===== config.mk =====
export PLATFORM = asap7
export DESIGN_NAME = indicator_driver_flat
export DESIGN_NICKNAME = d
export VERILOG_FILES = /design/src/rtl/indicator_driver_pkg.sv /design/src/rtl/indicator_driver_if.sv /design/src/rtl/indicator_driver.sv /design/src/flat_wrapper.sv
export SDC_FILE = /design/constraint.sdc
export NUM_CORES = 1
export LEC_CHECK = 0
export CAP_MARGIN = 15
export CORE_MARGIN = 1.2
export CORE_UTILIZATION = 30
export CORNER = BC
export DETAILED_ROUTE_END_ITERATION = 10
export DONT_BUFFER_PORTS = 1
export PLACE_DENSITY = 0.54
export SLEW_MARGIN = 30
export SYNTH_ARGS = -nofsm -noshare
export SYNTH_HDL_FRONTEND = slang
export SYNTH_SLANG_ARGS = --single-unit

===== constraint.sdc =====
# times in ps, capacitances in fF
create_clock -name clk -period 280 [get_ports clk]
set_input_delay 28 -clock clk [delete_from_list [all_inputs] [get_ports clk]]
set_output_delay 28 -clock clk [all_outputs]
set_load 2 [all_outputs]

===== src/rtl/indicator_driver_pkg.sv =====
// Shared definitions for the indicator LED driver: mode encodings, FSM state
// encoding, and clock-derived timing defaults.
package indicator_driver_pkg;

    // System clock and human-visible timing defaults
    localparam int unsigned CLK_HZ            = 12_000_000;
    localparam int unsigned PULSE_MS          = 100;
    localparam int unsigned BLINK_MS          = 250;
    localparam int unsigned PULSE_CYCLES_DFLT = (CLK_HZ / 1000) * PULSE_MS;
    localparam int unsigned BLINK_HALF_DFLT   = (CLK_HZ / 1000) * BLINK_MS;
    localparam int unsigned CNT_W_DFLT        = 22;

    // Steady-state mode request driven by the parking-lot controller
    localparam int unsigned MODE_W = 2;
    typedef logic [MODE_W-1:0] mode_t;

    localparam mode_t MODE_OFF   = 2'b00;
    localparam mode_t MODE_ON    = 2'b01;
    localparam mode_t MODE_BLINK = 2'b10;

    typedef enum logic [2:0] {
        ST_IDLE     = 3'd0,
        ST_ON       = 3'd1,
        ST_BLINK_HI = 3'd2,
        ST_BLINK_LO = 3'd3,
        ST_PULSE    = 3'd4
    } state_e;

    // Entry state for a mode; reserved encoding behaves as OFF
    function automatic state_e mode_target(input mode_t m);
        state_e s;
        case (m)
            MODE_ON:    s = ST_ON;
            MODE_BLINK: s = ST_BLINK_HI;
            default:    s = ST_IDLE;
        endcase
        return s;
    endfunction

    // True when a steady state already serves the requested target
    function automatic logic state_matches(input state_e s, input state_e tgt);
        logic m;
        if (tgt == ST_BLINK_HI) m = (s == ST_BLINK_HI) || (s == ST_BLINK_LO);
        else                    m = (s == tgt);
        return m;
    endfunction

endpackage


===== src/rtl/indicator_driver_if.sv =====
// Controller <-> indicator driver connection.
//   mode : steady-state request (OFF/ON/BLINK), controller -> driver
//   trig : one-shot pulse request, controller -> driver
//   led  : registered LED drive, driver -> pad/controller
//   busy : stretched pulse in progress, driver -> controller
interface indicator_driver_if;
    indicator_driver_pkg::mode_t mode;
    logic                        trig;
    logic                        led;
    logic                        busy;

    modport master (output mode, output trig, input  led,  input  busy);
    modport slave  (input  mode, input  trig, output led,  output busy);
endinterface


===== src/rtl/indicator_driver.sv =====
// Converts single-clock controller events and mode levels into LED drive:
// steady on/off, 50% blink, or a retriggerable stretched pulse.
// Ports:
//   clk   : system clock
//   rst_n : asynchronous active-low reset
//   ind   : slave side of indicator_driver_if (mode, trig in; led, busy out)
module indicator_driver
    import indicator_driver_pkg::*;
#(
    parameter int unsigned PULSE_CYCLES = PULSE_CYCLES_DFLT,
    parameter int unsigned BLINK_HALF   = BLINK_HALF_DFLT,
    parameter int unsigned CNT_W        = CNT_W_DFLT
) (
    input  logic               clk,
    input  logic               rst_n,
    indicator_driver_if.slave  ind
);

    localparam logic [CNT_W-1:0] PULSE_LAST = CNT_W'(PULSE_CYCLES - 1);
    localparam logic [CNT_W-1:0] BLINK_LAST = CNT_W'(BLINK_HALF - 1);
    localparam logic [CNT_W-1:0] CNT_ONE    = CNT_W'(1);

    state_e           state_q, state_d;
    logic [CNT_W-1:0] cnt_q,   cnt_d;
    logic             led_q,   led_d;
    logic             busy_q,  busy_d;
    state_e           tgt;

    // State, shared counter and registered output decodes
    always_ff @(posedge clk or negedge rst_n) begin
        if (!rst_n) begin
            state_q <= ST_IDLE;
            cnt_q   <= '0;
            led_q   <= 1'b0;
            busy_q  <= 1'b0;
        end else begin
            state_q <= state_d;
            cnt_q   <= cnt_d;
            led_q   <= led_d;
            busy_q  <= busy_d;
        end
    end

    // Next state / counter; outputs decode the next state so they line up
    // with the state register
    always_comb begin
        state_d = state_q;
        cnt_d   = cnt_q;
        tgt     = mode_target(ind.mode);

        if (ind.trig) begin
            // Any trigger (re)starts a full pulse window
            state_d = ST_PULSE;
            cnt_d   = '0;
        end else begin
            case (state_q)
                ST_PULSE: begin
                    // Mode is only consulted when the pulse expires
                    if (cnt_q == PULSE_LAST) begin
                        state_d = tgt;
                        cnt_d   = '0;
                    end else begin
                        cnt_d = cnt_q + CNT_ONE;
                    end
                end
                default: begin
                    if (!state_matches(state_q, tgt)) begin
                        state_d = tgt;
                        cnt_d   = '0;
                    end else if (state_q == ST_BLINK_HI || state_q == ST_BLINK_LO) begin
                        if (cnt_q == BLINK_LAST) begin
                            state_d = (state_q == ST_BLINK_HI) ? ST_BLINK_LO : ST_BLINK_HI;
                            cnt_d   = '0;
                        end else begin
                            cnt_d = cnt_q + CNT_ONE;
                        end
                    end else begin
                        cnt_d = '0;
                    end
                end
            endcase
        end

        led_d  = (state_d == ST_ON) || (state_d == ST_BLINK_HI) || (state_d == ST_PULSE);
        busy_d = (state_d == ST_PULSE);
    end

    assign ind.led  = led_q;
    assign ind.busy = busy_q;

endmodule


===== src/flat_wrapper.sv =====
// flat-port wrapper written by rule: the top's interface ports become plain ports
module indicator_driver_flat import indicator_driver_pkg::*;
#(
    parameter int unsigned PULSE_CYCLES = PULSE_CYCLES_DFLT,
    parameter int unsigned BLINK_HALF   = BLINK_HALF_DFLT,
    parameter int unsigned CNT_W        = CNT_W_DFLT
)
  (clk, rst_n, ind_mode, ind_trig, ind_led, ind_busy);
  indicator_driver_if ind_i ();
  input  logic clk;
  input  logic rst_n;
  input wire logic [$bits(ind_i.mode)-1:0] ind_mode;
  input wire logic [$bits(ind_i.trig)-1:0] ind_trig;
  output wire logic [$bits(ind_i.led)-1:0] ind_led;
  output wire logic [$bits(ind_i.busy)-1:0] ind_busy;
  assign ind_i.mode = ind_mode;
  assign ind_i.trig = ind_trig;
  assign ind_led = ind_i.led;
  assign ind_busy = ind_i.busy;
  indicator_driver #(.PULSE_CYCLES(PULSE_CYCLES), .BLINK_HALF(BLINK_HALF), .CNT_W(CNT_W)) u_core (.clk(clk), .rst_n(rst_n), .ind(ind_i));
endmodule

# Word level (Yosys, flattened, before mapping)
# Index checks and enable logic that the tools add are counted.
[word_totals] input_bits=5 ff_bits=27
[classes] n_reduce_logical=3 eq_ne=12 muxes=17 addsub=1
[op_table] cell="two-way mux 22 bit" count=6
[op_table] cell="adder 22 x 1 -> 22 bit (second input constant)" count=1
[op_table] cell="== test 22 x 21 -> 1 bit (second input constant)" count=1
[op_table] cell="== test 22 bit (second input constant)" count=1
[op_table] cell="two-way mux 3 bit" count=6
[op_table] cell="== test 3 x 2 -> 1 bit (second input constant)" count=3
[op_table] cell="== test 3 bit (second input constant)" count=2
[op_table] cell="== test 2 bit (second input constant)" count=2
[op_table] cell="two-way mux 1 bit" count=4
[op_table] cell="case mux 2 bit (2 select lines)" count=1
[op_table] cell="== test 3 x 1 -> 1 bit (second input constant)" count=1
[op_table] cell="== test 3 x 2 -> 1 bit" count=1
[op_table] cell="logical OR 1 bit" count=3
[op_table] cell="== test 2 x 1 -> 1 bit (second input constant)" count=1

# Logic depth before layout (Yosys ltp)
# Gate-level depths: netlist of run 1.
[depth] word_depth=12 mapped_depth=8

# Worst setup path after synthesis of run 1
# No wires, ideal clock.
[synth_timing] path_kind="reg-to-reg" startpoint="reg u_core.cnt_q[0]" endpoint="reg u_core.cnt_q[16]" path_stages_with_launch=8 slack_ps=36.4 required_ps=265.2 setup_ps=14.8 t_arrival_ps=228.8 period_less_slack_ps=243.6 cell_sequence="DFFASRHQNx1 > OR5x1 > OR3x1 > BUFx6f > OR4x1 > OR3x1 > NAND2x1 > AND3x2"
[synth_between] elab_chain_cells=6 elab_cells_between_ends=9 cone_classes="add/sub (1); eq/ne (2); mux (6)"
[synth_lines] element="start: declaration" line="indicator_driver.sv:24" text="logic [CNT_W-1:0] cnt_q, cnt_d;"
[synth_lines] element="start signal: assignment" line="indicator_driver.sv:38" text="cnt_q <= cnt_d;"
[synth_lines] element="adder 22 x 1 -> 22 bit or == test 22 bit (tied branches)" line="indicator_driver.sv:63, indicator_driver.sv:75, indicator_driver.sv:71"
[synth_lines] element="two-way mux 22 bit" line="indicator_driver.sv:71" text="if (cnt_q == BLINK_LAST) begin"
[synth_lines] element="two-way mux 22 bit" line="indicator_driver.sv:70" text="end else if (state_q == ST_BLINK_HI || state_q == ST_BLINK_LO) begin"
[synth_lines] element="two-way mux 22 bit" line="indicator_driver.sv:67" text="if (!state_matches(state_q, tgt)) begin"
[synth_lines] element="two-way mux 22 bit *" line="indicator_driver.sv:56" text="case (state_q)"
[synth_lines] element="two-way mux 22 bit *" line="indicator_driver.sv:51" text="if (ind.trig) begin"
[synth_lines] element="named net u_core.cnt_d[16]" line="indicator_driver.sv:24"
# Mark *: on every way through the listed nets, which the timed path passes. The rest lies on a longest branch.

# Worst setup path in the final report of run 1
[layout_timing] startpoint="reg u_core.cnt_q[1]" endpoint="reg u_core.cnt_q[12]"
# The elaborated chain is that of the path after synthesis.

==> impl_metrics.csv, run 1 <==
group,metric,value,unit
outcome,status,"finished, final reports clean",
place,place_inst,207,
finish,final_cells,214,
power,p_sw,0.00005348,W
clock_network,cts_setup_buffers,0,
clock_network,cts_tree,"done",
clock_network,ctsHoldBuffers,2,
finish,utilization,0.3668,
finish,area_growth_syn_to_layout,15.38,%
clock_network,htreeDepth,1,
global_route,overflow,0,
drt,dr.pass1.iters,2,
place,io_buffers,0,
place,dp.final_hpwl,223.9,um
finish,nNetsFinal,163,
yosys,ys_types,25,
global_route,grt_pass1_vias,1109,
timing,min_period,253.0,ps
finish,drive_gt1_frac,0.3013,
global_route,use_m4,0.007939,
timing,tns,0,ps
setup_path,cp_max_fo,22,
place,place_congestion,0.4885,
yosys,synth.area.top_cells,"DFFASRHQNx1 (49%), AND2x4 (6.5%), AND3x2 (5.5%)",
global_route,grt_max_degree,27,
yosys,ys_ff_latch,26,
clock_network,clock-root-buffer,"BUFx2",
clock_network,ctsResizeCount,0,
power,p_comb_frac,0.113,
clock_network,numCtsBuffers,3,
timing,drv_slew,0,
finish,final_area,23.42,um2
floorplanning,die_width,10.63,um
drt,post_drt_wl_per_cell,1.463,um
timing,finalCritPeriodShare,0.9037,
timing,setup_viol,0,
clock_network,clk_path_buf_depth,2,
timing,clock_skew,3.391,ps
yosys,yosysTopAreaCellShare,0.4856,
power,clock_power_share,0.352,
drt,ant_nets,0,
timing,tightest_slew,82.42,ps
yosys,yosysTopAreaCell,"DFFASRHQNx1",
global_route,top_usage_layer,"M2",
power,seq_power_share,0.535,
floorplanning,io_pins,7,
drt,routed_via_density,5.631,
global_route,grt_use_m2,0.07974,
drt,drt-initial-drc-count,18,
timing,hold_viol,0,
place,place_area,22.91,um2
clock_network,clk_latency,37,ps
timing,rsz0062_at_grt,"no",
yosys,syn_area,20.30,um2
timing,fmax,3952,MHz
yosys,ys_seq_area_frac,0.4856,
setup_path,start_kind,"register",
drt,totalWireLength,313,um
run,cap_violations,0,
finish,n_antenna_cell,0,
floorplanning,dieArea,112.9,um2
power,leakagePower,10.48,nW
yosys,synth_cells,124,
yosys,syn_area_per_cell,0.1637,um2
drt,drc_errors,0,
power,powerDensity,6680,nW/um2
timing,relSlewSlack,0.7424,
power,switching_share,0.3419,
finish,multiInputGateArea,9.564,um2
floorplanning,core_area,63.85,um2
power,peakVddDrop,1.868,mV
global_route,grt_pass1_wl,517,um
power,p_int,0.0001029,W
yosys,async_flop_share,1.000,
global_route,track_usage,0.03530,
setup_path,worstSetupPathType,"reg -> reg",
floorplanning,rows,29,
timing,hold_ws,2.579,ps
setup_path,end_kind,"register",
floorplanning,die-height,10.63,um
finish,seqCellArea,9.856,um2
global_route,use_m3,0.07068,
floorplanning,start_util,0.3179,
min_path,hold_class,"in -> reg",
setup_path,cp.arrival,289,ps
yosys,synthFlopType,"DFFASRHQNx1",
drt,via_count,1205,
finish,fillCellCount,309,
yosys,synth_warnings,1,
clock_network,clkSinkCount,26,
setup_path,required,316,ps
clock_network,clk_pin_slew,31,ps
synthesized netlist by cell type (all sizes together), types with 2 or more instances:
master / n
XOR2: 5
AND3: 15
AND5: 2
DFFASRHQN: 26
XNOR2: 4
OAI21: 7
NOR2: 3
NAND2: 10
AND2: 10
INV: 9
OR3: 6
NOR3: 2
OR2: 6
AOI21: 2
OR4: 7
BUF: 3
OR5: 3
critical path, cell delays in order, from the launching register on:
cell	delay, ps
DFFASRHQNx1	56
OR5x1	39
OR3x1	40
OR4x1	36
NAND2x1	16
AOI21x1	10
BUFx3	30
AND2x4	23
flip-flops by register name, summed over array words and instances, names as in the netlist:
name,cells
u_core.cnt_q,22
u_core.ind.busy,1
u_core.ind.led,1
u_core.state_q,2
logic make-up after synthesis:
logic type      count (synthesis)  synth area share
simple gates                   65            0.3369
flops                          26            0.4856
buf+inv                        12           0.04095
compound gates                 11           0.06250
xor+xnor                        9           0.07184
other cells                     1          0.002155
path summary, 6_finish.rpt:
kind | startpoint | to | slack, ps | cells past startpoint
hold reg to reg | u_core.cnt_q[4] | u_core.cnt_q[4] | 50 | 2
setup / recovery | u_core.cnt_q[1] | u_core.cnt_q[12] | 27 | 7
hold / removal | ind_mode[0] | u_core.ind.led | 3 | 2
setup reg to reg | u_core.cnt_q[1] | u_core.cnt_q[12] | 27 | 7
max in group asynchronous | rst_n | u_core.cnt_q[16] | 250 | 2
min in group asynchronous | rst_n | u_core.cnt_q[6] | 13 | 2
through the flow:
step           setup slack (ps)  total power (W)
6_report                  26.98        0.0001564
3_3_place_gp              33.07       0.00009986
4_1_cts                   27.31        0.0001575
3_5_place_dp              30.13        0.0001000
2_1_floorplan             36.38       0.00009965
5_1_grt                   16.93        0.0001629
cell type report:
type,instances,area share
multi-input cells,85,0.4085
tie cells,26,0.04857
clock buffers,3,0.009340
well taps,58,0.07223
inverters,9,0.01681
repair buffers,7,0.02366
flip-flops and latches,26,0.4209
routing by layer:
metal,wire [um],part of all wire,up-vias
M7,0,0,-
M6,0,0,0
M5,10,0.032,0
M4,13,0.042,10
M3,159,0.51,39
M2,129,0.41,693
M1,-,-,463
cells in the final DEF, fill, tap and decap left out:
master        n
AND3x2       11
OR4x1         7
TIEHIx1      26
DFFASRHQNx1  26
AO32x1        1
AOI21x1       2
AND2x4        9
NOR2x1        2
AND2x2        1
NOR3x1        2
OR5x1         3
BUFx2         7
XNOR2x2       3
NAND2x1      10
XOR2x2        5
XNOR2x1       1
NOR2x2        1
OAI21x1       7
AND3x1        4
AND4x1        1
AND5x1        2
AO21x2        1
BUFx3         3
INVx1         9
OR3x1         6
OR2x2         6
power by group through the flow:
stage	registers, W	clock network [W]	logic [W]
floorplan	0.0000867	0	0.0000129
global placement	0.0000863	0	0.0000135
detailed placement	0.0000864	0	0.0000136
CTS	0.0000837	0.0000568	0.0000171
global route	0.0000838	0.0000604	0.0000187
finish	0.0000836	0.0000550	0.0000177
Power figures use the tool's default switching activity.
==> run 2: changes to the inputs <==
Settings changed: PLACE_DENSITY 0.54 to 0.51.
==> impl_metrics.csv, run 2 (same netlist as run 1, synthesis figures left out) <==
group,metric,value,unit
global_route,track_usage,0.03832,
min_path,hold_class,"in -> reg",
finish,largest-register,"u_core.cnt_q",
global_route,use_m4,0.01407,
drt,ant_nets,0,
finish,largest_register_ff_count,22,
setup_path,critPathBufInv,1,
clock_network,clk_pin_slew,34,ps
setup_path,required,318,ps
clock_network,clock-root-buffer,"BUFx2",
drt,drt-initial-drc-count,21,
place,dp.final_hpwl,237,um
global_route,overflow,0,
setup_path,cp_max_fo,22,
timing,fmax,3911,MHz
finish,mostFrequentLayoutCells,"DFFASRHQNx1 (26), TIEHIx1 (26), AND3x2 (11), NAND2x1 (10)",
setup_path,end_kind,"register",
clock_network,cts_tree,"done",
finish,nNetsFinal,164,
global_route,top_usage_layer,"M2",
floorplanning,rows,29,
timing,relSlewSlack,0.7351,
finish,n_antenna_cell,0,
drt,routed_via_density,5.773,
timing,finalCritPeriodShare,0.9131,
setup_path,crit_cells,7,
setup_path,max_stage_delay,56,ps
place,io_buffers,0,
floorplanning,core_area,63.85,um2
place,place_congestion,0.5215,
floorplanning,die_width,10.63,um
timing,tightest_slew,84.78,ps
clock_network,numCtsBuffers,3,
floorplanning,start_util,0.3179,
timing,setup_slack,24.33,ps
drt,dr.pass1.iters,2,
clock_network,clk_path_buf_depth,2,
power,leakagePower,10.57,nW
timing,clock_skew,3.680,ps
global_route,grt_use_m2,0.08409,
global_route,use_m3,0.07844,
place,place_area,22.91,um2
timing,drv_slew,0,
finish,top_regs,"u_core.cnt_q (22), u_core.state_q (2)",
timing,rsz0062_at_grt,"no",
drt,post_drt_wl_per_cell,1.514,um
setup_path,rr_startpoint,"u_core.cnt_q[1]",
clock_network,htreeDepth,1,
setup_path,crit_start,"u_core.cnt_q[1]",
setup_path,worstSetupPathType,"reg -> reg",
place,place_inst,207,
setup_path,crit_slowest_cell,"DFFASRHQNx1",
setup_path,worstPathCellList,"OR5x1, OR3x1, OR4x1, NAND2x1, AOI21x1, BUFx3, AND2x4",
finish,drive_gt1_frac,0.3101,
place,pre_cts_ws,29.97,ps
timing,setup_viol,0,
drt,drc_errors,0,
drt,via_count,1247,
setup_path,critPathCapture,"u_core.cnt_q[12]",
outcome,status,"finished, final reports clean",
finish,area_growth_syn_to_layout,16.09,%
setup_path,start_kind,"register",
setup_path,r2r_setup_slack,24,ps
finish,final_cells,216,
floorplanning,die-height,10.63,um
setup_path,critical_path.top_delay_family,"simple AND/OR/NAND/NOR gates",
timing,min_period,255.7,ps
global_route,grt_pass1_wl,551,um
drt,totalWireLength,327,um
timing,tns,0,ps
run,cap_violations,0,
finish,final_area,23.56,um2
power,powerDensity,6944,nW/um2
power,peakVddDrop,1.674,mV
floorplanning,dieArea,112.9,um2
global_route,grt_pass1_vias,1151,
setup_path,r2r.worst_path.cells,7,
global_route,grt_max_degree,27,
setup_path,cp.arrival,294,ps
floorplanning,io_pins,7,
timing,hold_viol,0,
clock_network,clk_latency,38,ps
clock_network,ctsResizeCount,0,
clock_network,clkSinkCount,26,
setup_path,regToRegEndpoint,"u_core.cnt_q[12]",
==> run 2: worst min-delay path by stage <==
stage / from / endpoint / slack (ps) / depth (start not counted)
global route: ind_mode[0] / u_core.ind.led / 7 / 3
detailed placement: rst_n / u_core.state_q[1] / 12 / 0
finish: ind_mode[0] / u_core.ind.led / 7 / 3
global placement: rst_n / u_core.state_q[1] / 12 / 0
CTS: ind_trig / u_core.ind.busy / 0.06 / 2
floorplan: rst_n / u_core.cnt_q[0] / 11 / 0
==> run 2: layout make-up <==
type	instances	area (um2)
Clock buffer	3	0.2187
Fill cell	324	40.28
Clock inverter	1	0.07290
Inverter	9	0.3937
Tie cell	26	1.137
Sequential cell	26	9.856
Multi-Input combinational cell	85	9.564
Tap cell	58	1.691
Timing Repair Buffer	8	0.6269
==> run 2: metrics by stage <==
stage          total power [W]  hold WS, ps  utilization
6_report             0.0001636        6.940       0.3690
5_1_grt              0.0001697        6.915       0.3690
4_1_cts              0.0001651      0.06159       0.3679
3_5_place_dp        0.00009995        11.70       0.3588
3_3_place_gp        0.00009989        11.67       0.3588
2_1_floorplan       0.00009965        11.10            -
==> run 2: layer usage <==
layer  routed length [um]  vias to the layer above
M3                    164                       48
M5                      3                        0
M2                    137                      732
M1                      -                      465
M6                      0                        0
M4                     21                        2
M7                      0                        -
==> run 2: what timing repair did <==
| action | in CTS | in global routing |
|---|---|---|
| hold endpoints to repair | 30 | 1 |
| setup buffers | 0 | 0 |
| hold buffers | 4 | 1 |
==> run 2: worst reg2reg max path, stage by stage, from the launching register on <==
cell and delay (ps):
DFFASRHQNx1 56, OR5x1 39, OR3x1 39, OR4x1 36, NAND2x1 16, AOI21x1 10
BUFx3 29, AND2x4 29
==> run 2: where the power goes <==
part           internal [W]  switching (W)
logic            0.00000625      0.0000118
registers         0.0000821     0.00000152
clock network     0.0000169      0.0000450
==> run 3: changes to the inputs <==
Settings changed: PLACE_DENSITY 0.51 to unset, PLACE_DENSITY_LB_ADDON set to 0.08.
==> impl_metrics.csv, run 3 (same netlist as run 1, synthesis figures left out) <==
group,metric,value,unit
outcome,status,"finished, final reports clean",
clock_network,clkSinkCount,26,
timing,hold_ws,2.156,ps
finish,top_regs,"u_core.cnt_q (22), u_core.state_q (2)",
clock_network,htreeDepth,1,
drt,totalWireLength,332,um
global_route,grt_pass1_vias,1158,
global_route,grt_pass1_wl,564,um
clock_network,cts_setup_buffers,0,
global_route,track_usage,0.03877,
timing,min_period,252.3,ps
drt,via_count,1241,
clock_network,clk_pin_slew,34,ps
finish,nNetsFinal,163,
finish,largest_register_ff_count,22,
setup_path,start_kind,"register",
finish,mostFrequentLayoutCells,"DFFASRHQNx1 (26), TIEHIx1 (26), AND3x2 (11), NAND2x1 (10)",
place,place_area,22.91,um2
place,place_congestion,0.5169,
drt,ant_nets,0,
timing,fmax,3964,MHz
run,cap_violations,0,
floorplanning,die-height,10.63,um
clock_network,cts_tree,"done",
finish,n_antenna_cell,0,
clock_network,numCtsBuffers,3,
power,peakVddDrop,2.233,mV
timing,finalCritPeriodShare,0.9009,
timing,clock_skew,4.410,ps
timing,relSlewSlack,0.7376,
finish,largest-register,"u_core.cnt_q",
timing,tns,0,ps
timing,rsz0062_at_grt,"no",
drt,drt-initial-drc-count,15,
clock_network,clk_latency,38,ps
clock_network,clk_path_buf_depth,2,
setup_path,required,317,ps
place,io_buffers,0,
drt,post_drt_wl_per_cell,1.544,um
setup_path,cp_max_fo,22,
floorplanning,core_area,63.85,um2
floorplanning,start_util,0.3179,
clock_network,ctsResizeCount,0,
clock_network,clock-root-buffer,"BUFx2",
clock_network,ctsHoldBuffers,3,
min_path,hold_class,"in -> reg",
finish,final_cells,215,
place,place_inst,207,
power,leakagePower,10.53,nW
floorplanning,rows,29,
drt,routed_via_density,5.772,
setup_path,end_kind,"register",
power,powerDensity,6901,nW/um2
floorplanning,io_pins,7,
drt,dr.pass1.iters,3,
timing,tightest_slew,83.98,ps
finish,final_area,23.49,um2
place,dp.final_hpwl,235,um
drt,drc_errors,0,
global_route,grt_max_degree,27,
timing,setup_viol,0,
setup_path,worstSetupPathType,"reg -> reg",
finish,area_growth_syn_to_layout,15.73,%
floorplanning,dieArea,112.9,um2
setup_path,cp.arrival,289,ps
finish,fillCellCount,314,
finish,drive_gt1_frac,0.3057,
timing,hold_viol,0,
global_route,overflow,0,
timing,drv_slew,0,
floorplanning,die_width,10.63,um
-- run 3: cell count changes in the layout (fill, tap and decap cells not counted), sizes merged --
cell,before,now
BUF,11,10
-- run 3: final timing paths --
kind,startpoint,to,slack (ps),depth (start not counted)
setup / recovery,u_core.cnt_q[1],u_core.cnt_q[19],28,7
hold / removal,ind_trig,u_core.ind.busy,2,2
setup reg to reg,u_core.cnt_q[1],u_core.cnt_q[19],28,7
hold reg to reg,u_core.cnt_q[4],u_core.cnt_q[4],51,2
max in group asynchronous,rst_n,u_core.state_q[1],251,2
min in group asynchronous,rst_n,u_core.cnt_q[14],11,2
-- run 3: worst max-delay path: stages (launching register included) --
cell         delay [ps]
DFFASRHQNx1          56
OR5x1                38
OR3x1                39
OR4x1                36
NAND2x1              16
AOI21x1              10
BUFx3                30
AND2x4               23
-- run 3: report_power, final --
group          switching (W)  total [W]  internal, W
sequential        0.00000149  0.0000836    0.0000821
combinational      0.0000118  0.0000178   0.00000602
clock              0.0000438  0.0000607    0.0000169
total              0.0000571   0.000162     0.000105
-- run 3: cell type report --
class	instances	area, um2	area share
Sequential cell	26	9.856	0.4196
Multi-Input combinational cell	85	9.564	0.4072
Tap cell	58	1.691	0.07200
Tie cell	26	1.137	0.04842
Timing Repair Buffer	7	0.5540	0.02359
Inverter	9	0.3937	0.01676
Clock buffer	3	0.2187	0.009311
Clock inverter	1	0.07290	0.003104
-- run 3: per-stage QoR --
stage / power [W] / setup slack [ps] / util
after global placement: 0.00009986 / 32.39 / 0.3588
after CTS: 0.0001642 / 25.58 / 0.3668
after floorplan: 0.00009965 / 36.38 / -
final: 0.0001621 / 27.75 / 0.3679
after global routing: 0.0001690 / 15.75 / 0.3679
after detailed placement: 0.0001000 / 30.07 / 0.3588
-- run 3: per-layer routing --
metal	routed length, um	global-route usage
M4	18	0.01407
M2	144	0.09058
M6	0	0
M7	0	0
M3	162	0.07511
M5	6	0.008605
